### src/rtl/intersection_phase_scheduler.sv
`default_nettype none
// intersection_phase_scheduler: NS/EW/pedestrian right-of-way sequencer with Moore lamp decode.
// Optional build macro TLC_NIGHT_FLASH_EN adds night_mode input and a flashing-yellow FLASH state.
module intersection_phase_scheduler #(
    parameter int CLK_FREQUENCY = 27_000_000,
    parameter int GREEN_MS      = 7000,
    parameter int YELLOW_MS     = 3000,
    parameter int ALL_RED_MS    = 1000,
    parameter int WALK_MS       = 5000
) (
    input  logic       sys_clk,
    input  logic       rst_n,
    input  logic       car_ew,
    input  logic       ped_req,
`ifdef TLC_NIGHT_FLASH_EN
    input  logic       night_mode,
`endif
    output logic       ped_ack,
    output logic       ns_red,
    output logic       ns_yellow,
    output logic       ns_green,
    output logic       ew_red,
    output logic       ew_yellow,
    output logic       ew_green,
    output logic       walk,
    output logic [2:0] phase
);

    localparam int TICKS_PER_MS = CLK_FREQUENCY / 1000;
    localparam int PRE_W        = (TICKS_PER_MS > 1) ? $clog2(TICKS_PER_MS) : 1;
    localparam int FLASH_MS     = 500;
    localparam int MAX_A        = (GREEN_MS > YELLOW_MS) ? GREEN_MS : YELLOW_MS;
    localparam int MAX_B        = (ALL_RED_MS > WALK_MS) ? ALL_RED_MS : WALK_MS;
    localparam int MAX_C        = (MAX_A > MAX_B) ? MAX_A : MAX_B;
    localparam int MAX_MS       = (MAX_C > FLASH_MS) ? MAX_C : FLASH_MS;
    localparam int MS_W         = $clog2(MAX_MS + 1);

    typedef enum logic [2:0] {
        S_INIT      = 3'd0,
        S_NS_GREEN  = 3'd1,
        S_NS_YELLOW = 3'd2,
        S_ALLRED_A  = 3'd3,
        S_EW_GREEN  = 3'd4,
        S_EW_YELLOW = 3'd5,
        S_ALLRED_B  = 3'd6,
        S_WALK      = 3'd7
    } state_t;

    state_t            state_q, state_d;
    logic [PRE_W-1:0]  presc_q;
    logic [MS_W-1:0]   ms_q;
    logic [MS_W-1:0]   dur_m1;
    logic              ew_pend_q, ew_pend_d;
    logic              ped_pend_q, ped_pend_d;
    logic              dir_next_q, dir_next_d;
    logic              ped_ack_q;
    logic              flash_q, flash_d;
    logic              flash_on_q, flash_on_d;
    logic              done;
    logic              tmr_clr;
    logic              enter_ew;
    logic              enter_walk;

    always_comb begin
        dur_m1 = MS_W'(ALL_RED_MS - 1);
        if (flash_q) begin
            dur_m1 = MS_W'(FLASH_MS - 1);
        end else begin
            case (state_q)
                S_NS_GREEN, S_EW_GREEN:   dur_m1 = MS_W'(GREEN_MS - 1);
                S_NS_YELLOW, S_EW_YELLOW: dur_m1 = MS_W'(YELLOW_MS - 1);
                S_WALK:                   dur_m1 = MS_W'(WALK_MS - 1);
                default:                  dur_m1 = MS_W'(ALL_RED_MS - 1);
            endcase
        end
    end

    assign done = (presc_q == PRE_W'(TICKS_PER_MS - 1)) && (ms_q == dur_m1);

    // Next-state: every transition (including the NS_GREEN restart) happens on done.
    always_comb begin
        state_d    = state_q;
        dir_next_d = dir_next_q;
        flash_d    = flash_q;
        flash_on_d = flash_on_q;
        if (flash_q) begin
`ifdef TLC_NIGHT_FLASH_EN
            if (done) begin
                if (!night_mode) begin
                    flash_d    = 1'b0;
                    flash_on_d = 1'b0;
                    state_d    = S_INIT;
                end else begin
                    flash_on_d = ~flash_on_q;
                end
            end
`else
            flash_d    = 1'b0;
            flash_on_d = 1'b0;
            state_d    = S_INIT;
`endif
        end else begin
            case (state_q)
                S_INIT:      if (done) state_d = S_NS_GREEN;
                S_NS_GREEN:  if (done && (ew_pend_q || ped_pend_q)) state_d = S_NS_YELLOW;
                S_NS_YELLOW: if (done) state_d = S_ALLRED_A;
                S_ALLRED_A: begin
                    if (done) begin
`ifdef TLC_NIGHT_FLASH_EN
                        if (night_mode) begin
                            state_d    = S_INIT;
                            flash_d    = 1'b1;
                            flash_on_d = 1'b1;
                        end else
`endif
                        if (ped_pend_q) begin
                            state_d    = S_WALK;
                            dir_next_d = 1'b1;
                        end else begin
                            state_d    = S_EW_GREEN;
                        end
                    end
                end
                S_EW_GREEN:  if (done) state_d = S_EW_YELLOW;
                S_EW_YELLOW: if (done) state_d = S_ALLRED_B;
                S_ALLRED_B: begin
                    if (done) begin
`ifdef TLC_NIGHT_FLASH_EN
                        if (night_mode) begin
                            state_d    = S_INIT;
                            flash_d    = 1'b1;
                            flash_on_d = 1'b1;
                        end else
`endif
                        if (ped_pend_q) begin
                            state_d    = S_WALK;
                            dir_next_d = 1'b0;
                        end else begin
                            state_d    = S_NS_GREEN;
                        end
                    end
                end
                S_WALK:      if (done) state_d = dir_next_q ? S_EW_GREEN : S_NS_GREEN;
                default:     state_d = S_INIT;
            endcase
        end
    end

    assign tmr_clr    = done || (state_d != state_q) || (flash_d != flash_q);
    assign enter_ew   = (state_d == S_EW_GREEN) && (state_q != S_EW_GREEN);
    assign enter_walk = (state_d == S_WALK) && (state_q != S_WALK);

    // Clear beats set; pedestrian requests seen during WALK are discarded.
    assign ew_pend_d  = enter_ew ? 1'b0 : (ew_pend_q | car_ew);
    assign ped_pend_d = enter_walk ? 1'b0 : (ped_pend_q | (ped_req & (state_q != S_WALK)));

    always_ff @(posedge sys_clk or negedge rst_n) begin
        if (!rst_n) begin
            state_q    <= S_INIT;
            presc_q    <= '0;
            ms_q       <= '0;
            ew_pend_q  <= 1'b0;
            ped_pend_q <= 1'b0;
            dir_next_q <= 1'b0;
            ped_ack_q  <= 1'b0;
            flash_q    <= 1'b0;
            flash_on_q <= 1'b0;
        end else begin
            state_q    <= state_d;
            ew_pend_q  <= ew_pend_d;
            ped_pend_q <= ped_pend_d;
            dir_next_q <= dir_next_d;
            ped_ack_q  <= enter_walk;
            flash_q    <= flash_d;
            flash_on_q <= flash_on_d;
            if (tmr_clr) begin
                presc_q <= '0;
                ms_q    <= '0;
            end else if (presc_q == PRE_W'(TICKS_PER_MS - 1)) begin
                presc_q <= '0;
                ms_q    <= ms_q + 1'b1;
            end else begin
                presc_q <= presc_q + 1'b1;
            end
        end
    end

    always_comb begin
        ns_red    = 1'b1;
        ns_yellow = 1'b0;
        ns_green  = 1'b0;
        ew_red    = 1'b1;
        ew_yellow = 1'b0;
        ew_green  = 1'b0;
        walk      = 1'b0;
        if (flash_q) begin
            ns_red    = 1'b0;
            ns_yellow = flash_on_q;
            ew_red    = flash_on_q;
        end else begin
            case (state_q)
                S_NS_GREEN:  begin ns_red = 1'b0; ns_green  = 1'b1; end
                S_NS_YELLOW: begin ns_red = 1'b0; ns_yellow = 1'b1; end
                S_EW_GREEN:  begin ew_red = 1'b0; ew_green  = 1'b1; end
                S_EW_YELLOW: begin ew_red = 1'b0; ew_yellow = 1'b1; end
                S_WALK:      walk = 1'b1;
                default:     ;
            endcase
        end
    end

    assign ped_ack = ped_ack_q;
    assign phase   = state_q;

endmodule
`default_nettype wire
### config.mk
export PLATFORM = asap7
export DESIGN_NAME = intersection_phase_scheduler
export DESIGN_NICKNAME = d
export VERILOG_FILES = /design/src/rtl/intersection_phase_scheduler.sv
export SDC_FILE = /design/constraint.sdc
export NUM_CORES = 1
export LEC_CHECK = 0
export ABC_CLOCK_PERIOD_IN_PS = 1090
export BUFFER_PORTS_ARGS = -buffer_cell BUFx3_ASAP7_75t_R
export CAP_MARGIN = 20
export CORE_ASPECT_RATIO = 1.2
export CORE_MARGIN = 1
export CORE_UTILIZATION = 45
export CORNER = TC
export CTS_BUF_LIST = BUFx16f_ASAP7_75t_R
export DETAILED_ROUTE_END_ITERATION = 6
export PLACE_DENSITY = 0.68
export SLEW_MARGIN = 25
export SYNTH_ARGS = -nofsm -noshare
export SYNTH_HDL_FRONTEND = slang
export SYNTH_SLANG_ARGS = --single-unit
### constraint.sdc
# times in ps, capacitances in fF
create_clock -name sys_clk -period 1090 [get_ports sys_clk]
set_input_delay 163.5 -clock sys_clk [delete_from_list [all_inputs] [get_ports sys_clk]]
set_output_delay 163.5 -clock sys_clk [all_outputs]
set_load 0.5 [all_outputs]
### asap7_excerpts/config.mk
# Some lines of asap7/config.mk
# The design's config.mk overrides what is set with ?=.
export DONT_USE_CELLS          = *x1p*_ASAP7* *xp*_ASAP7*
export DONT_USE_CELLS          += SDF* ICG*
export PLACE_DENSITY ?= 0.60
export MIN_ROUTING_LAYER       ?= M2
export MIN_CLK_ROUTING_LAYER   ?= M4
export MAX_ROUTING_LAYER       ?= M7
### asap7_excerpts/tech.lef
# Some lines of asap7/lef/asap7_tech_1x_201209.lef
LAYER M2
  TYPE ROUTING ;
  DIRECTION HORIZONTAL ;
  WIDTH 0.018 ;
  PITCH 0.045 0.036 ;
END M2
LAYER M3
  TYPE ROUTING ;
  DIRECTION VERTICAL ;
  PITCH 0.036 ;
  WIDTH 0.018 ;
END M3
LAYER M4
  TYPE ROUTING ;
  DIRECTION HORIZONTAL ;
  PITCH 0.048 ;
  WIDTH 0.024 ;
END M4
LAYER M5
  TYPE ROUTING ;
  DIRECTION VERTICAL ;
  PITCH 0.048 ;
  WIDTH 0.024 ;
END M5
LAYER M6
  TYPE ROUTING ;
  DIRECTION HORIZONTAL ;
  PITCH 0.064 ;
  WIDTH 0.032 ;
END M6
LAYER M7
  TYPE ROUTING ;
  DIRECTION VERTICAL ;
  PITCH 0.064 ;
  WIDTH 0.032 ;
  TYPE ROUTING ;
  DIRECTION VERTICAL ;
END M7
# Some lines of asap7/lef/asap7sc7p5t_28_R_1x_220121a.lef
SITE asap7sc7p5t
  CLASS CORE ;
  SIZE 0.054 BY 0.270 ;
END asap7sc7p5t
### asap7_excerpts/setRC.tcl
# Some lines of asap7/setRC.tcl
# kohm/um and fF/um, for estimates until the routed wires are extracted.
set_layer_rc -layer M2 -resistance 4.62311E-02 -capacitance 1.84542E-01
set_layer_rc -layer M3 -resistance 3.63251E-02 -capacitance 1.53955E-01
set_layer_rc -layer M4 -resistance 2.03083E-02 -capacitance 1.89434E-01
set_layer_rc -layer M5 -resistance 1.93005E-02 -capacitance 1.71593E-01
set_layer_rc -layer M6 -resistance 1.18619E-02 -capacitance 1.76146E-01
set_layer_rc -layer M7 -resistance 1.25311E-02 -capacitance 1.47030E-01
set_wire_rc -signal -resistance 3.23151E-02 -capacitance 1.73323E-01
set_wire_rc -clock -resistance 5.13971E-02 -capacitance 1.44549E-01
### asap7_excerpts/cells.lib
/* An excerpt, not the whole library; the values are those that the flow read. Cells: for some kinds
   of gate, the type with the most instances after synthesis of run 1. It also covers part of the
   worst setup path after synthesis of run 1. Some of that path's arcs have their delay table, with
   only the index points near the path's slews and loads. Of an arc's conditions, only those that
   set its delay on the path are kept. All files have the units and conditions of the first. Other
   cells, attributes and tables are omitted. */
/* asap7/lib/NLDM/asap7sc7p5t_INVBUF_RVT_TT_nldm_220122.lib.gz */
library (asap7sc7p5t_INVBUF_RVT_TT_nldm_211120) {
  delay_model : table_lookup;
  capacitive_load_unit (1,ff);
  leakage_power_unit : "1pW";
  time_unit : "1ps";
  voltage_unit : "1V";
  input_threshold_pct_fall : 50;
  input_threshold_pct_rise : 50;
  nom_temperature : 25;
  nom_voltage : 0.7;
  output_threshold_pct_fall : 50;
  output_threshold_pct_rise : 50;
  slew_lower_threshold_pct_fall : 10;
  slew_lower_threshold_pct_rise : 10;
  slew_upper_threshold_pct_fall : 90;
  slew_upper_threshold_pct_rise : 90;
  operating_conditions (PVT_0P7V_25C) {
    process : 1;
    temperature : 25;
    voltage : 0.7;
  }
  lu_table_template (delay_template_7x7_x1) {
    variable_1 : input_net_transition;
    variable_2 : total_output_net_capacitance;
  }
  cell (BUFx3_ASAP7_75t_R) {
    area : 0.08748;
    pin (Y) {
      direction : output;
      function : "A";
      timing () {
        related_pin : "A";
        timing_sense : positive_unate;
        timing_type : combinational;
        cell_fall (delay_template_7x7_x1) {
          index_1 ("10, 20");
          index_2 ("2.88, 5.76");
          values ( \
            "20.5664, 24.3236", \
            "24.2364, 27.9728" \
          );
        }
      }
    }
    pin (A) {
      direction : input;
      capacitance : 0.62959;
      rise_capacitance : 0.62959;
      fall_capacitance : 0.629566;
    }
  }
}
/* asap7/lib/NLDM/asap7sc7p5t_SEQ_RVT_TT_nldm_220123.lib */
library (asap7sc7p5t_SEQ_RVT_TT_nldm_220123) {
  lu_table_template (delay_template_7x7) {
    variable_1 : input_net_transition;
    variable_2 : total_output_net_capacitance;
  }
  cell (DFFASRHQNx1_ASAP7_75t_R) {
    area : 0.37908;
    leakage_power () {
      value : 288.555;
    }
    pin (QN) {
      direction : output;
      function : "IQN";
      timing () {
        related_pin : "CLK";
        timing_sense : non_unate;
        timing_type : rising_edge;
        cell_fall (delay_template_7x7) {
          index_1 ("5, 10, 20");
          index_2 ("2.88, 5.76, 11.52");
          values ( \
            "67.2161, 80.6453, 102.26", \
            "68.9454, 82.3745, 103.994", \
            "72.3062, 85.7377, 107.359" \
          );
        }
      }
    }
    pin (CLK) {
      direction : input;
      capacitance : 0.462899;
      rise_capacitance : 0.462899;
      fall_capacitance : 0.461096;
    }
    pin (D) {
      direction : input;
      capacitance : 0.561679;
      rise_capacitance : 0.561679;
      fall_capacitance : 0.558755;
    }
    pin (RESETN) {
      direction : input;
      capacitance : 0.73979;
      rise_capacitance : 0.73979;
      fall_capacitance : 0.737324;
    }
    pin (SETN) {
      direction : input;
      capacitance : 1.07945;
      rise_capacitance : 1.07724;
      fall_capacitance : 1.07945;
    }
    ff (IQN,IQNN) {
      clear : "!SETN";
      clocked_on : "CLK";
      next_state : "!D";
      preset : "!RESETN";
    }
  }
}
/* asap7/lib/NLDM/asap7sc7p5t_SIMPLE_RVT_TT_nldm_211120.lib.gz */
library (asap7sc7p5t_SIMPLE_RVT_TT_nldm_211120) {
  lu_table_template (delay_template_7x7_x1) {
    variable_1 : input_net_transition;
    variable_2 : total_output_net_capacitance;
  }
  cell (AND3x1_ASAP7_75t_R) {
    area : 0.08748;
    leakage_power () {
      value : 100.76;
    }
    pin (Y) {
      direction : output;
      function : "(A * B * C)";
    }
    pin (A) {
      direction : input;
      capacitance : 0.589755;
      rise_capacitance : 0.589102;
      fall_capacitance : 0.589755;
    }
    pin (B) {
      direction : input;
      capacitance : 0.553015;
      rise_capacitance : 0.553015;
      fall_capacitance : 0.541101;
    }
    pin (C) {
      direction : input;
      capacitance : 0.55229;
      rise_capacitance : 0.55229;
      fall_capacitance : 0.539277;
    }
  }
  cell (OR4x1_ASAP7_75t_R) {
    area : 0.10206;
    leakage_power () {
      value : 88.8269;
    }
    pin (Y) {
      direction : output;
      function : "(A) + (B) + (C) + (D)";
      timing () {
        related_pin : "D";
        timing_sense : positive_unate;
        timing_type : combinational;
        cell_fall (delay_template_7x7_x1) {
          index_1 ("10, 20, 40, 80");
          index_2 ("0.72, 1.44, 2.88, 5.76");
          values ( \
            "37.6846, 41.7428, 48.3407, 59.393", \
            "39.549, 43.6281, 50.2253, 61.2706", \
            "42.9612, 47.0284, 53.5922, 64.6341", \
            "47.8582, 52.0525, 58.8766, 70.0989" \
          );
        }
      }
    }
    pin (A) {
      direction : input;
      capacitance : 0.596175;
      rise_capacitance : 0.596175;
      fall_capacitance : 0.592498;
    }
    pin (B) {
      direction : input;
      capacitance : 0.551855;
      rise_capacitance : 0.541074;
      fall_capacitance : 0.551855;
    }
    pin (C) {
      direction : input;
      capacitance : 0.547777;
      rise_capacitance : 0.537029;
      fall_capacitance : 0.547777;
    }
    pin (D) {
      direction : input;
      capacitance : 0.567232;
      rise_capacitance : 0.554792;
      fall_capacitance : 0.567232;
    }
  }
  cell (XNOR2x1_ASAP7_75t_R) {
    area : 0.17496;
    pin (Y) {
      direction : output;
      function : "(A * B) + (!A * !B)";
      timing () {
        related_pin : "B";
        timing_sense : negative_unate;
        timing_type : combinational;
        when : "!A";
        cell_rise (delay_template_7x7_x1) {
          index_1 ("20, 40");
          index_2 ("0.72, 1.44");
          values ( \
            "13.9732, 17.0987", \
            "17.5456, 21.2578" \
          );
        }
      }
    }
    pin (A) {
      direction : input;
      capacitance : 1.51956;
      rise_capacitance : 1.48636;
      fall_capacitance : 1.51956;
    }
    pin (B) {
      direction : input;
      capacitance : 1.51635;
      rise_capacitance : 1.50544;
      fall_capacitance : 1.51635;
    }
  }
}
Use of the excerpt's cells after synthesis of run 1

Instances and area:

| cell                          | number | total area (um^2) |
|---|---|---|
| DFFASRHQNx1                   | 35     | 13.268 |
| OR4x1                         | 15     | 1.531 |
| AND3x1                        | 15     | 1.312 |
| BUFx3                         | 4      | 0.350 |
| XNOR2x1                       | 1      | 0.175 |
| types not in the excerpt (27) | 130    | 13.209 |
| all cells                     | 200    | 29.845 |

Worst setup path after synthesis of run 1, arc by arc

Ideal clock, no wire load.

Path type: reg-to-reg
Clock arrival at the launching flip-flop: 0.0 ps

Arcs:

| cell        | arc     | transitions | input slew (ps) | load capacitance (fF) | cell delay (ps) | output arrival (ps) |
|---|---|---|---|---|---|---|
| DFFASRHQNx1 | CLK->QN | rise->fall  | 0.0             | 3.03                  | 66.2            | 66.2 |
| OR3x1       | C->Y    | fall->fall  | 39.1            | 4.00                  | 48.3            | 114.4 |
| OR4x1       | A->Y    | fall->fall  | 33.5            | 0.63                  | 38.2            | 152.7 |
| BUFx3       | A->Y    | fall->fall  | 13.6            | 4.91                  | 24.5            | 177.2 |
| OR4x1       | D->Y    | fall->fall  | 15.7            | 1.53                  | 43.2            | 220.4 |
| OR4x1       | D->Y    | fall->fall  | 20.2            | 3.52                  | 52.7            | 273.1 |
| OR5x1       | E->Y    | fall->fall  | 33.1            | 2.06                  | 58.2            | 331.3 |
| XNOR2x1     | B->Y    | fall->rise  | 26.1            | 0.99                  | 16.3            | 347.6 |
| AND2x4      | B->Y    | rise->rise  | 19.2            | 0.56                  | 20.3            | 367.8 |

Arrival time: 367.8 ps
Required time: 1071.5 ps
Slack: 703.6 ps

==> summary.txt, run 1 <==
Drt
  – First-pass iteration count of the detailed router: 4
  – ANT nets after route: 0
  – Total Wirelength: 470 microns
  – Initial DRC count: 38
  – Vias post-DR: 1921
  – DR DRC count: 0
  – Post-DR wirelength/cell: 1.52 microns
  – Drt via density: 6.20

Cells and area
  – Footprint of the multi-input gates: 14.9 sq um
  – Share of cells above drive strength 1: 28.0%
  – Final Util: 55.4%
  – Final nets: 249
  – P&R area growth vs syn: 18.7%
  – Inserted Diodes: 0
  – Number of fill cells: ~320
  – FF+latch area: 13.3 sq um

Logic synthesis
  – Seq/Total Area, Yosys: ~44%
  – Netlist cell types: 32
  – Synth area leader: DFFASRHQNx1
  – Top post-synthesis cells by area: DFFASRHQNx1 44%, OR4x1 5.1%, OAI21x1 4.7%, AND3x1 4.4%, XOR2x2 4.3%
  – Synth Instances: 200
  – Cell Area, Synth: around 30 sq um
  – Share of the synthesized area in the top cell type: 44.5%
  – Syn_area_per_cell: 0.149 sq um
  – Synth Register Bits: 35
  – Ys Warns: 1

Critical path
  – CP cell instances: NAND2x1, XNOR2x2, OR3x1, AO211x2, OR4x1, OR3x1, OAI21x1, OA21x2
  – Crit path DAT: between 400 and 500 ps
  – CP Launch Type: flip-flop
  – Critical path buffers and inverters: 0
  – Slowest CP cell: DFFASRHQNx1
  – Most common cell on crit path: OR3x1
  – Worst Path Max Fanout: 15
  – Worst reg2reg setup slack: roughly 650 ps
  – Setup crit end kind: flip-flop
  – Worst Setup Path Type: flip-flop to flip-flop
  – Critical path data required time: 1112 ps
  – Delay-heaviest family, CP: simple AND/OR/NAND/NOR gates
  – Critical path's largest stage delay: 112 ps

Floorplanning
  – Die W: 9.43 microns
  – Starting density of the core: 46.7%
  – # rows: 32
  – Die H: 10.9 microns
  – I/O pin cnt: 15
  – Placeable Area: 63.9 sq um
  – Die area: 103 sq um

Timing
  – Setup TNS: 0 ps
  – Slew Limit Headroom: a little under three fifths
  – Achievable clock frequency: about 2300 MHz
  – Fin crit period: 444 ps
  – RSZ-0062 raised after global routing: false
  – Slew @ Worst Pin: between 100 and 150 ps
  – Final Hold Fails: 0
  – Layout Skew: 2.61 ps
  – Fin crit share: 40.7%
  – Final setup fails: 0
  – Setup WS post-layout: 646 ps
  – Hold Slack: 60.4 ps
  – Final Max Slew Viols: 0

Clocking
  – Hold buffers post-CTS: 0
  – Htree depth: 2
  – CTS tree: built
  – Clock Path Buffers: 2
  – Clock slew at reported path FFs: about 10 ps
  – # resized after CTS: 0
  – Clock tree sinks: 35
  – Worst-Skew Late Latency: between 40 and 50 ps
  – # Post-CTS Setup Buffers: 0
  – Number of CTS-inserted buffers: 5
  – Root Buffer: BUFx16f

Power and ir drop
  – Pwr Total: 0.0000732 W
  – Pwr dens: 2070 nW/um^2
  – LEAKAGE: 29.1 nW
  – VDD IR max: 0.984 mV

GRT
  – Largest net degree at the start of global routing: 36
  – Total track usage: between 5 and 6%
  – Remaining Overflow, GRT: 0
  – First-pass GRT wire length: 802 microns
  – Via count of the first global-routing pass: 1789

Placement
  – Post-DP HPWL: 340 microns
  – RD Place Congestion: 0.519
  – Dpl ws: 648 ps
  – # port buffers: 14

Worst hold path
  – Worst min path class: flip-flop to flip-flop

Flow run
  – Max Cap Viol: 0

Run status
  – Status: complete, no violations
[layout make-up]
class	count	area share, %
multi-input cells	137	42.1
tie cells	35	4.32
repair buffers	14	3.46
flip-flops and latches	35	37.4
inverters	17	2.30
clock inverters	3	0.535
well taps	64	5.27
clock buffers	5	4.53
[cells by family (layout without fill, tap and decap cells)]
kind of cell	count (synthesis)	after routing	share of synthesized area (%)
AND/OR/NAND/NOR	86	86	27.2
buffers and inverters	27	39	5.37
flip-flops	35	35	44.5
AO/OA/AOI/OAI	36	36	14.8
XOR/XNOR	15	15	8.11
other	1	35	0.147
[synthesized netlist by cell type, drive strengths merged]
cell type,n
DFFASRHQN,35
INV,17
AND3,15
OR4,15
AND2,14
OR3,13
OAI21,12
BUF,10
NAND2,10
XOR2,8
NOR2,7
OA21,7
XNOR2,7
AO21,5
OR5,5
OR2,4
AO22,2
AOI21,2
AOI22,2
OA22,2
AND4,1
AO211,1
AOI211,1
NAND3,1
NOR3,1
OA31,1
OAI22,1
TIEHI,1
[per-layer routing]
metal	global-route usage, %	part of all wire [%]	vias up	wire length [microns]
M1	-	-	747	-
M2	13.2	40	1089	190
M3	11.7	52	66	244
M4	1.76	3.8	19	18
M5	2.38	3.6	0	17
M6	0	0	0	0
M7	0	0	-	0
[state kept, by name, indices dropped and copies added, names as in the netlist]
| register | flops |
|---|---|
| phase | 3 |
| dir_next_q | 1 |
| ped_ack | 1 |
| ew_pend_q | 1 |
| ped_pend_q | 1 |
| presc_q | 15 |
| ms_q | 13 |
[final timing paths]
check | start | endpoint | depth (start not counted)
worst max-delay path | phase[0]$_DFF_PN0_ | dir_next_q$_DFFE_PN0P_ | 8
worst min-delay path | presc_q[0]$_DFF_PN0_ | presc_q[0]$_DFF_PN0_ | 0
worst max register to register | phase[0]$_DFF_PN0_ | dir_next_q$_DFFE_PN0P_ | 8
worst min register to register | presc_q[0]$_DFF_PN0_ | presc_q[0]$_DFF_PN0_ | 0
max in group asynchronous | rst_n | ms_q[4]$_DFFE_PN0P_ | 1
min in group asynchronous | rst_n | ped_pend_q$_DFF_PN0_ | 1
[power breakdown]
group	switching (W)	leakage (nW)	internal [W]
Clock	0.0000164	2.74	0.0000325
Sequential	0.00000000000000000000542	5.26	0.0000224
Combinational	0.00000166	21.1	0.000000229
[per-stage QoR]
stage               instances  area, sq um
floorplan                 234         31.3
global placement          302         33.6
detailed placement        302         33.6
CTS                       310         35.4
global route              310         35.4
finish                    310         35.4
[placed cells by master (no fill, tap or decap), types with 4 or more instances in the layout]
cell / n
AND2x2: 13
AND3x1: 15
AO21x1: 5
BUFx16f: 5
BUFx3: 14
DFFASRHQNx1: 35
INVx1: 13
INVx2: 6
NAND2x1: 10
NOR2x1: 7
OA21x2: 7
OAI21x1: 12
OR2x2: 4
OR3x1: 13
OR4x1: 15
OR5x1: 5
TIEHIx1: 35
XNOR2x2: 6
XOR2x2: 8
[worst reg2reg max path, stage by stage, from the launching register on]
cell         delay, ps
DFFASRHQNx1        112
NAND2x1             51
XNOR2x2             46
OR3x1               35
AO211x2             29
OR4x1               67
OR3x1               46
OAI21x1             15
OA21x2              26
Note: power is estimated with default switching activity, not from simulation.
==> run 2, diff against run 1 <==
Settings changed: ABC_AREA set to 1, ABC_CLOCK_PERIOD_IN_PS 1090 to 452.
Clock period 1090 ps to 452 ps, I/O delays scaled along.
==> run 2 against run 1 <==
Against the previous run: largest power group unchanged; register-to-register slack got worse by 580 ps; non-clock buffer count rose by 1; total power grew 140%; cell count increased by 26%; critical endpoint is now ew_pend_q$_DFF_PN0_; clock-buffer cell count did not move; clock power up 140%; critical path depth is 3 higher; sequential share of layout area is 5.6 points lower; flip-flop and latch count unchanged; core utilization shrank 1.0 points.
==> summary.txt, run 2 <==
Power and ir drop
  – Pwr dens: 4230 nW/um^2 (+100%)
  – VDD IR max: 1.77 mV (+79%)
  – Pwr Total: 0.000176 W (+140%)
  – LEAKAGE: 34.9 nW (+20%)

GRT
  – Via count of the first global-routing pass: 2213 (+24%)
  – Largest net degree at the start of global routing: 36 (unchanged)
  – Remaining Overflow, GRT: 0 (unchanged)
  – First-pass GRT wire length: 951 microns (+19%)
  – GR M3 Demand/Resource: 14.0% (+2.3 points)
  – Most Used Layer, Global Route: M3
  – Routing usage on M4: 1.71% (-0.055 points)
  – Total track usage: 6.24% (+0.32 points)
  – GR Layer Usage M2: 12.6% (-0.63 points)

Cells and area
  – Reg with most FFs: presc_q
  – P&R area growth vs syn: 16.5%
  – Inserted Diodes: 0 (unchanged)
  – Final nets: 325 (+31%)
  – Share of cells above drive strength 1: 21.7% (-6.3 points)
  – Final Instance Area: 41.6 sq um (+17%)
  – Commonest non-fill, non-tap cell in the layout: INVx1
  – Commonest non-fill, non-tap cells in the layout: 45 x INVx1, 35 x NOR2x1, 35 x DFFASRHQNx1, 35 x TIEHIx1, 28 x NAND2x1
  – Max FFs per register: 15 (unchanged)
  – Final Non-Filler Cells: 392 (+26%)

Placement
  – Dpl cells: 384 (+27%)
  – Post-DP HPWL: 452 microns (+33%)
  – # port buffers: 14 (unchanged)
  – RD Place Congestion: 0.555 (+7.0%)
  – Placed Area: 39.8 sq um (+18%)

Critical path
  – Worst Path Max Fanout: 9 (-6)
  – Critical path buffers and inverters: 1 (+1)
  – CP Launch Type: flip-flop
  – RR Endpoint: ew_pend_q$_DFF_PN0_
  – Setup crit end kind: flip-flop
  – Crit path DAT: 405 ps (-62 ps)
  – Slowest CP cell: DFFASRHQNx1
  – Delay-heaviest family, CP: simple AND/OR/NAND/NOR gates
  – Critical path's largest stage delay: 103 ps (-10 ps)
  – Cells on worst reg2reg path: 11 (+3)
  – Critical path data required time: 473 ps (-639 ps)
  – Worst Setup Path Type: flip-flop to flip-flop
  – Worst reg2reg setup slack: 68 ps (-578 ps)
  – CP cell instances: NOR2x2, INVx1, OAI21x1, NOR2x1, NOR2x1, NAND3x1, NOR2x2, AO21x1, NAND2x2, NOR2x2, AOI21x1
  – Worst reg2reg startpoint: phase[0]$_DFF_PN0_
  – Most common cell on crit path: NOR2x2

Timing
  – Setup TNS: 0 ps (unchanged)
  – Fin crit share: 84.9% (+44 points)
  – Slew @ Worst Pin: 112 ps (-28.2 ps)
  – Final Hold Fails: 0 (unchanged)
  – Achievable clock frequency: 2610 MHz (+16%)
  – Final Max Slew Viols: 0 (unchanged)
  – Slew Limit Headroom: 65.1% (+8.8 points)
  – Fin crit period: 384 ps (-60.5 ps)
  – Layout Skew: 2.76 ps (+0.150 ps)
  – Final setup fails: 0 (unchanged)
  – RSZ-0062 raised after global routing: false

Floorplanning
  – Die W: 10.1 microns (+7.4%)
  – # rows: 35 (+9.4%)
  – Starting density of the core: 46.7% (about the same)
  – Placeable Area: 76.5 sq um (+20%)
  – I/O pin cnt: 15 (unchanged)
  – Die area: 119 sq um (+16%)
  – Die H: 11.8 microns (+7.7%)

Drt
  – M4 wire length: 30 microns (+67%)
  – DR WL M3: 307 microns (+26%)
  – Initial DRC count: 33 (-13%)
  – Drt via density: 5.74 (-7.4%)
  – First-pass iteration count of the detailed router: 3 (-1)
  – DR DRC count: 0 (unchanged)
  – Total Wirelength: 558 microns (+19%)
  – Routed length on M2: 205 microns (+7.9%)
  – Post-DR wirelength/cell: 1.42 microns (-6.1%)
  – ANT nets after route: 0 (unchanged)
  – Vias post-DR: 2249 (+17%)

Logic synthesis
  – Top post-synthesis cells by area: DFFASRHQNx1 37%, NOR2x1 8.6%, NAND2x1 6.9%, INVx1 5.4%, NAND3x1 4.0%
  – Post-synth ARST share: 100% (unchanged)
  – Netlist cell types: 33 (+3.1%)
  – Post-synthesis xor/xnor area fraction: 4.49% (-3.6 points)
  – Largest family of logic cells by synthesized area: simple AND/OR/NAND/NOR gates
  – Synth Register Bits: 35 (unchanged)
  – Most common cell in the netlist: INVx1
  – Top FF cell, synth: DFFASRHQNx1
  – Seq/Total Area, Yosys: 37.1% (-7.3 points)
  – Synth Instances: 269 (+35%)
  – Compound-Gate Fraction of Synth Area: 11.9% (-2.8 points)
  – Simple-Gate Fraction of Synth Area: 36.9% (+9.7 points)
  – Most frequent cells after synthesis: 44 x INVx1, 35 x DFFASRHQNx1, 35 x NOR2x1, 28 x NAND2x1, 16 x AND3x1
  – Cell Area, Synth: 35.7 sq um (+20%)
  – Ys Warns: 1 (unchanged)
  – Share of the synthesized area in the top cell type: 37.1% (-7.3 points)
  – Post-synthesis adder-cell area fraction: 0% (unchanged)
  – Syn_area_per_cell: 0.133 sq um (-11%)
  – Synth area leader: DFFASRHQNx1

Clocking
  – # Post-CTS Setup Buffers: 0 (unchanged)
  – Clock tree sinks: 35 (unchanged)
  – Clock slew at reported path FFs: 10 ps (about the same)
  – Worst-Skew Late Latency: 40 ps (about the same)
  – Htree depth: 2 (unchanged)
  – Number of CTS-inserted buffers: 5 (unchanged)
  – Hold buffers post-CTS: 0 (unchanged)
  – CTS tree: built
  – Clock Path Buffers: 2 (unchanged)
  – # resized after CTS: 0 (unchanged)
  – Root Buffer: BUFx16f

Run status
  – Status: complete, no violations

Worst hold path
  – Worst min path class: input pin to asynchronous set/reset pin

Flow run
  – Max Cap Viol: 0 (unchanged)
[run 2: changes by cell type in the layout (fill, tap and decap cells not counted), sizes merged, moves of 6 or more]
| cell | previous run | this run |
|---|---|---|
| AOI21 | 2 | 12 |
| OR4 | 15 | 2 |
| NAND3 | 1 | 9 |
| NOR2 | 7 | 39 |
| INV | 20 | 55 |
| XNOR2 | 7 | 1 |
| OR3 | 13 | 2 |
| NAND2 | 10 | 34 |
[run 2: area by class of cell]
| type | count | area (sq um) |
|---|---|---|
| tap | 70 | 2.04 |
| multi-input combinational | 177 | 19.0 |
| tie | 35 | 1.53 |
| inverter | 52 | 2.64 |
| clock inverter | 3 | 0.190 |
| fill | 426 | 34.9 |
| clock buffer | 5 | 1.60 |
| sequential | 35 | 13.3 |
| timing repair buffer | 15 | 1.31 |
[run 2: logic make-up (layout without fill, tap and decap cells)]
family / Yosys count / in the layout
XOR/XNOR: 10 / 10
other: 1 / 35
AO/OA/AOI/OAI: 38 / 38
flip-flops: 35 / 35
buffers and inverters: 56 / 75
AND/OR/NAND/NOR: 129 / 129
[run 2: per-stage QoR]
step	util (%)	worst slack, ps	hold slack [ps]
after global routing	54.4	53.1	42.3
after detailed placement	52.0	66.1	52.7
after CTS	54.4	69.0	43.2
final	54.4	68.3	41.8
after floorplan	-	115	46.6
after global placement	52.0	70.6	52.2
[run 2: report_power, final]
part           leakage, nW              switching, W  internal [W]
clock network         2.74                 0.0000394     0.0000782
registers             5.26  0.0000000000000000000233     0.0000540
logic                 26.9                0.00000397   0.000000513
[run 2: how the worst max path moves through the flow]
| stage | from | end | slack [ps] | cells after the start |
|---|---|---|---|---|
| after floorplan | phase[2]$_DFF_PN0_ | ew_pend_q$_DFF_PN0_ | 115 | 11 |
| after global placement | phase[0]$_DFF_PN0_ | dir_next_q$_DFFE_PN0P_ | 71 | 11 |
| after detailed placement | phase[0]$_DFF_PN0_ | ew_pend_q$_DFF_PN0_ | 66 | 11 |
| after CTS | phase[0]$_DFF_PN0_ | ew_pend_q$_DFF_PN0_ | 69 | 11 |
| after global routing | phase[0]$_DFF_PN0_ | dir_next_q$_DFFE_PN0P_ | 53 | 11 |
| final | phase[0]$_DFF_PN0_ | ew_pend_q$_DFF_PN0_ | 68 | 11 |
[run 2: routing by layer]
layer	vias to the layer above	part of all wire (%)
M7	-	0
M6	0	0
M5	0	2.3
M4	13	5.4
M3	72	55
M2	1251	37
M1	913	-
==> run 3, diff against run 2 <==
Settings changed: ABC_AREA 1 to 0, ABC_CLOCK_PERIOD_IN_PS 452 to 385.
Clock period 452 ps to 385 ps, I/O delays scaled along.
==> run 3 against run 2 <==
Against the previous run: worst setup slack worse by 55 ps; global-route usage hardly changed; wire length is 11% lower; clock skew is 0.29 ps lower; cell count is 15% lower; clock-buffer cell count stayed put; combinational power is 18% higher; non-clock buffer count is 21 higher; die area is 14% lower; register-to-register slack worse by 55 ps; largest cell class unchanged.
==> summary.txt, run 3 (same netlist as run 1, synthesis figures left out) <==
Worst hold path
  – Worst min path class: input pin to asynchronous set/reset pin

Cells and area
  – Footprint of the multi-input gates: 14.9 sq um (-22%)
  – P&R area growth vs syn: 25.3%
  – Commonest non-fill, non-tap cell in the layout: BUFx3
  – Final nets: 271 (-17%)
  – Reg with most FFs: presc_q
  – Inserted Diodes: 0 (unchanged)
  – Share of cells above drive strength 1: 34.3% (+13 points)
  – Final Util: 58.5% (+4.1 points)
  – Number of fill cells: 349 (-18%)
  – FF+latch area: 13.3 sq um (unchanged)
  – Commonest non-fill, non-tap cells in the layout: 36 x BUFx3, 35 x DFFASRHQNx1, 35 x TIEHIx1
  – Max FFs per register: 15 (unchanged)

GRT
  – Largest net degree at the start of global routing: 36 (unchanged)
  – Total track usage: 6.21% (-0.034 points)
  – Via count of the first global-routing pass: 1905 (-14%)
  – Remaining Overflow, GRT: 0 (unchanged)
  – First-pass GRT wire length: 836 microns (-12%)

Floorplanning
  – Placeable Area: 63.9 sq um (-16%)
  – Die H: 10.9 microns (-7.1%)
  – # rows: 32 (-8.6%)
  – Die area: 103 sq um (-14%)
  – I/O pin cnt: 15 (unchanged)
  – Starting density of the core: 46.7% (about the same)
  – Die W: 9.43 microns (-6.9%)

Clocking
  – Clock slew at reported path FFs: 10 ps (about the same)
  – Clock tree sinks: 35 (unchanged)
  – Worst-Skew Late Latency: 40 ps (about the same)
  – Htree depth: 2 (unchanged)
  – # Post-CTS Setup Buffers: 0 (unchanged)
  – # resized after CTS: 0 (unchanged)
  – CTS tree: built
  – Root Buffer: BUFx16f
  – Clock Path Buffers: 2 (unchanged)
  – Number of CTS-inserted buffers: 5 (unchanged)
  – Hold buffers post-CTS: 0 (unchanged)

Critical path
  – Slowest CP cell: DFFASRHQNx1
  – CP cell instances: INVx1, OR4x1, OR4x1, OR4x1, OR4x1, OR5x1, XNOR2x1, AND2x4
  – Crit path DAT: 393 ps (-11 ps)
  – Most common cell on crit path: OR4x1
  – Critical path buffers and inverters: 1 (unchanged)
  – Delay-heaviest family, CP: simple AND/OR/NAND/NOR gates
  – Worst Path Max Fanout: 5 (-4)
  – Worst reg2reg startpoint: presc_q[12]$_DFF_PN0_
  – Critical path data required time: 407 ps (-66 ps)
  – Worst Setup Path Type: flip-flop to flip-flop
  – CP Launch Type: flip-flop
  – Critical path's largest stage delay: 64 ps (-38 ps)
  – Worst reg2reg setup slack: 14 ps (-55 ps)
  – RR Endpoint: ms_q[12]$_DFFE_PN0P_
  – Cells on worst reg2reg path: 8 (-3)
  – Setup crit end kind: flip-flop

Drt
  – First-pass iteration count of the detailed router: 2 (-1)
  – ANT nets after route: 0 (unchanged)
  – Routed length on M2: 189 microns (-7.8%)
  – Post-DR wirelength/cell: 1.49 microns (+4.7%)
  – DR DRC count: 0 (unchanged)
  – Total Wirelength: 495 microns (-11%)
  – Drt via density: 6.09 (+6.2%)
  – DR WL M3: 256 microns (-17%)
  – M4 wire length: 34 microns (+13%)
  – Initial DRC count: 27 (-18%)
  – Vias post-DR: 2022 (-10%)

Timing
  – Slew @ Worst Pin: 104 ps (-7.32 ps)
  – Setup TNS: 0 ps (unchanged)
  – Final Max Slew Viols: 0 (unchanged)
  – RSZ-0062 raised after global routing: false
  – Achievable clock frequency: 2690 MHz (+3.3%)
  – Layout Skew: 2.47 ps (-0.286 ps)
  – Fin crit period: 371 ps (-12.3 ps)
  – Final setup fails: 0 (unchanged)
  – Slew Limit Headroom: 67.4% (+2.3 points)
  – Final Hold Fails: 0 (unchanged)
  – Fin crit share: 96.5% (+12 points)

Power and ir drop
  – LEAKAGE: 33.7 nW (-3.4%)
  – VDD IR max: 3.44 mV (+95%)
  – Switching power: 0.0000523 W (+21%)
  – Power Internal: 0.000157 W (+18%)
  – Gate power share: 2.5% (about the same)
  – Clock group share of total power: 67.1% (+0.3 points)
  – Pwr dens: 5600 nW/um^2 (+32%)
  – Reg power frac: 30.3% (-0.4 points)
  – Switching share of power: 25.0% (+0.40 points)

Placement
  – RD Place Congestion: 0.567 (+2.2%)
  – Post-DP HPWL: 376 microns (-17%)
  – # port buffers: 14 (unchanged)

Run status
  – Status: complete, no violations

Flow run
  – Max Cap Viol: 0 (unchanged)
-- run 3: cell types whose count changed in the layout (fill, tap and decap cells not counted), sizes merged, moves of 8 or more --
cell / delta
OR3: +11
NAND3: -8
NAND2: -24
NOR2: -32
BUF: +21
INV: -35
AOI21: -10
OR4: +13
-- run 3: worst register-to-register path: cells and delay by family, from the launching register on --
family | cells | stage delay [ps]
AND/OR/NAND/NOR | 6 | 256
flip-flops | 1 | 64
XOR/XNOR | 1 | 17
buffers and inverters | 1 | 16
-- run 3: power groups by stage --
stage          registers (W)   logic (W)  clock network, W
2_1_floorplan      0.0000646  0.00000258                 0
3_3_place_gp       0.0000646  0.00000527                 0
3_5_place_dp       0.0000646  0.00000529                 0
4_1_cts            0.0000635  0.00000529          0.000142
5_1_grt            0.0000634  0.00000587          0.000145
6_report           0.0000634  0.00000533          0.000140
-- run 3: worst max path at each step --
| stage | slack [ps] | cells after the start | start | to |
|---|---|---|---|---|
| after global placement | 21 | 8 | presc_q[3]$_DFF_PN0_ | ms_q[12]$_DFFE_PN0P_ |
| final | 14 | 8 | presc_q[12]$_DFF_PN0_ | ms_q[12]$_DFFE_PN0P_ |
| after CTS | 15 | 8 | presc_q[12]$_DFF_PN0_ | ms_q[12]$_DFFE_PN0P_ |
| after floorplan | 3 | 8 | presc_q[0]$_DFF_PN0_ | ms_q[12]$_DFFE_PN0P_ |
| after global routing | 3 | 8 | presc_q[12]$_DFF_PN0_ | ms_q[12]$_DFFE_PN0P_ |
| after detailed placement | 17 | 8 | presc_q[12]$_DFF_PN0_ | ms_q[12]$_DFFE_PN0P_ |
-- run 3: routing by layer --
layer  GRT usage, %  vias to the layer above  share of wire (%)
M1                -                      792                  -
M4             1.72                       19                6.9
M7                0                        -                  0
M3             12.7                       93                 52
M6                0                        0                  0
M5             1.97                        0                2.8
M2             13.9                     1118                 38
-- run 3: per-stage QoR --
stage | worst slack, ps | std cells | hold WS, ps | area (sq um) | power [W]
finish | 13.7 | 332 | 30.6 | 37.4 | 0.000209
global route | 3.46 | 332 | 32.9 | 37.4 | 0.000214
CTS | 15.0 | 332 | 33.1 | 37.4 | 0.000211
detailed placement | 17.3 | 324 | 69.2 | 35.6 | 0.0000699
global placement | 21.4 | 324 | 67.2 | 35.6 | 0.0000699
floorplan | 2.62 | 234 | 36.6 | 31.3 | 0.0000672
-- run 3: layout make-up --
class                           count  area share (%)
Inverter                           17            2.18
Tap cell                           64            4.99
Tie cell                           35            4.09
Multi-Input combinational cell    137            39.9
Sequential cell                    35            35.5
Clock buffer                        5            4.29
Timing Repair Buffer               36            8.42
Clock inverter                      3           0.624
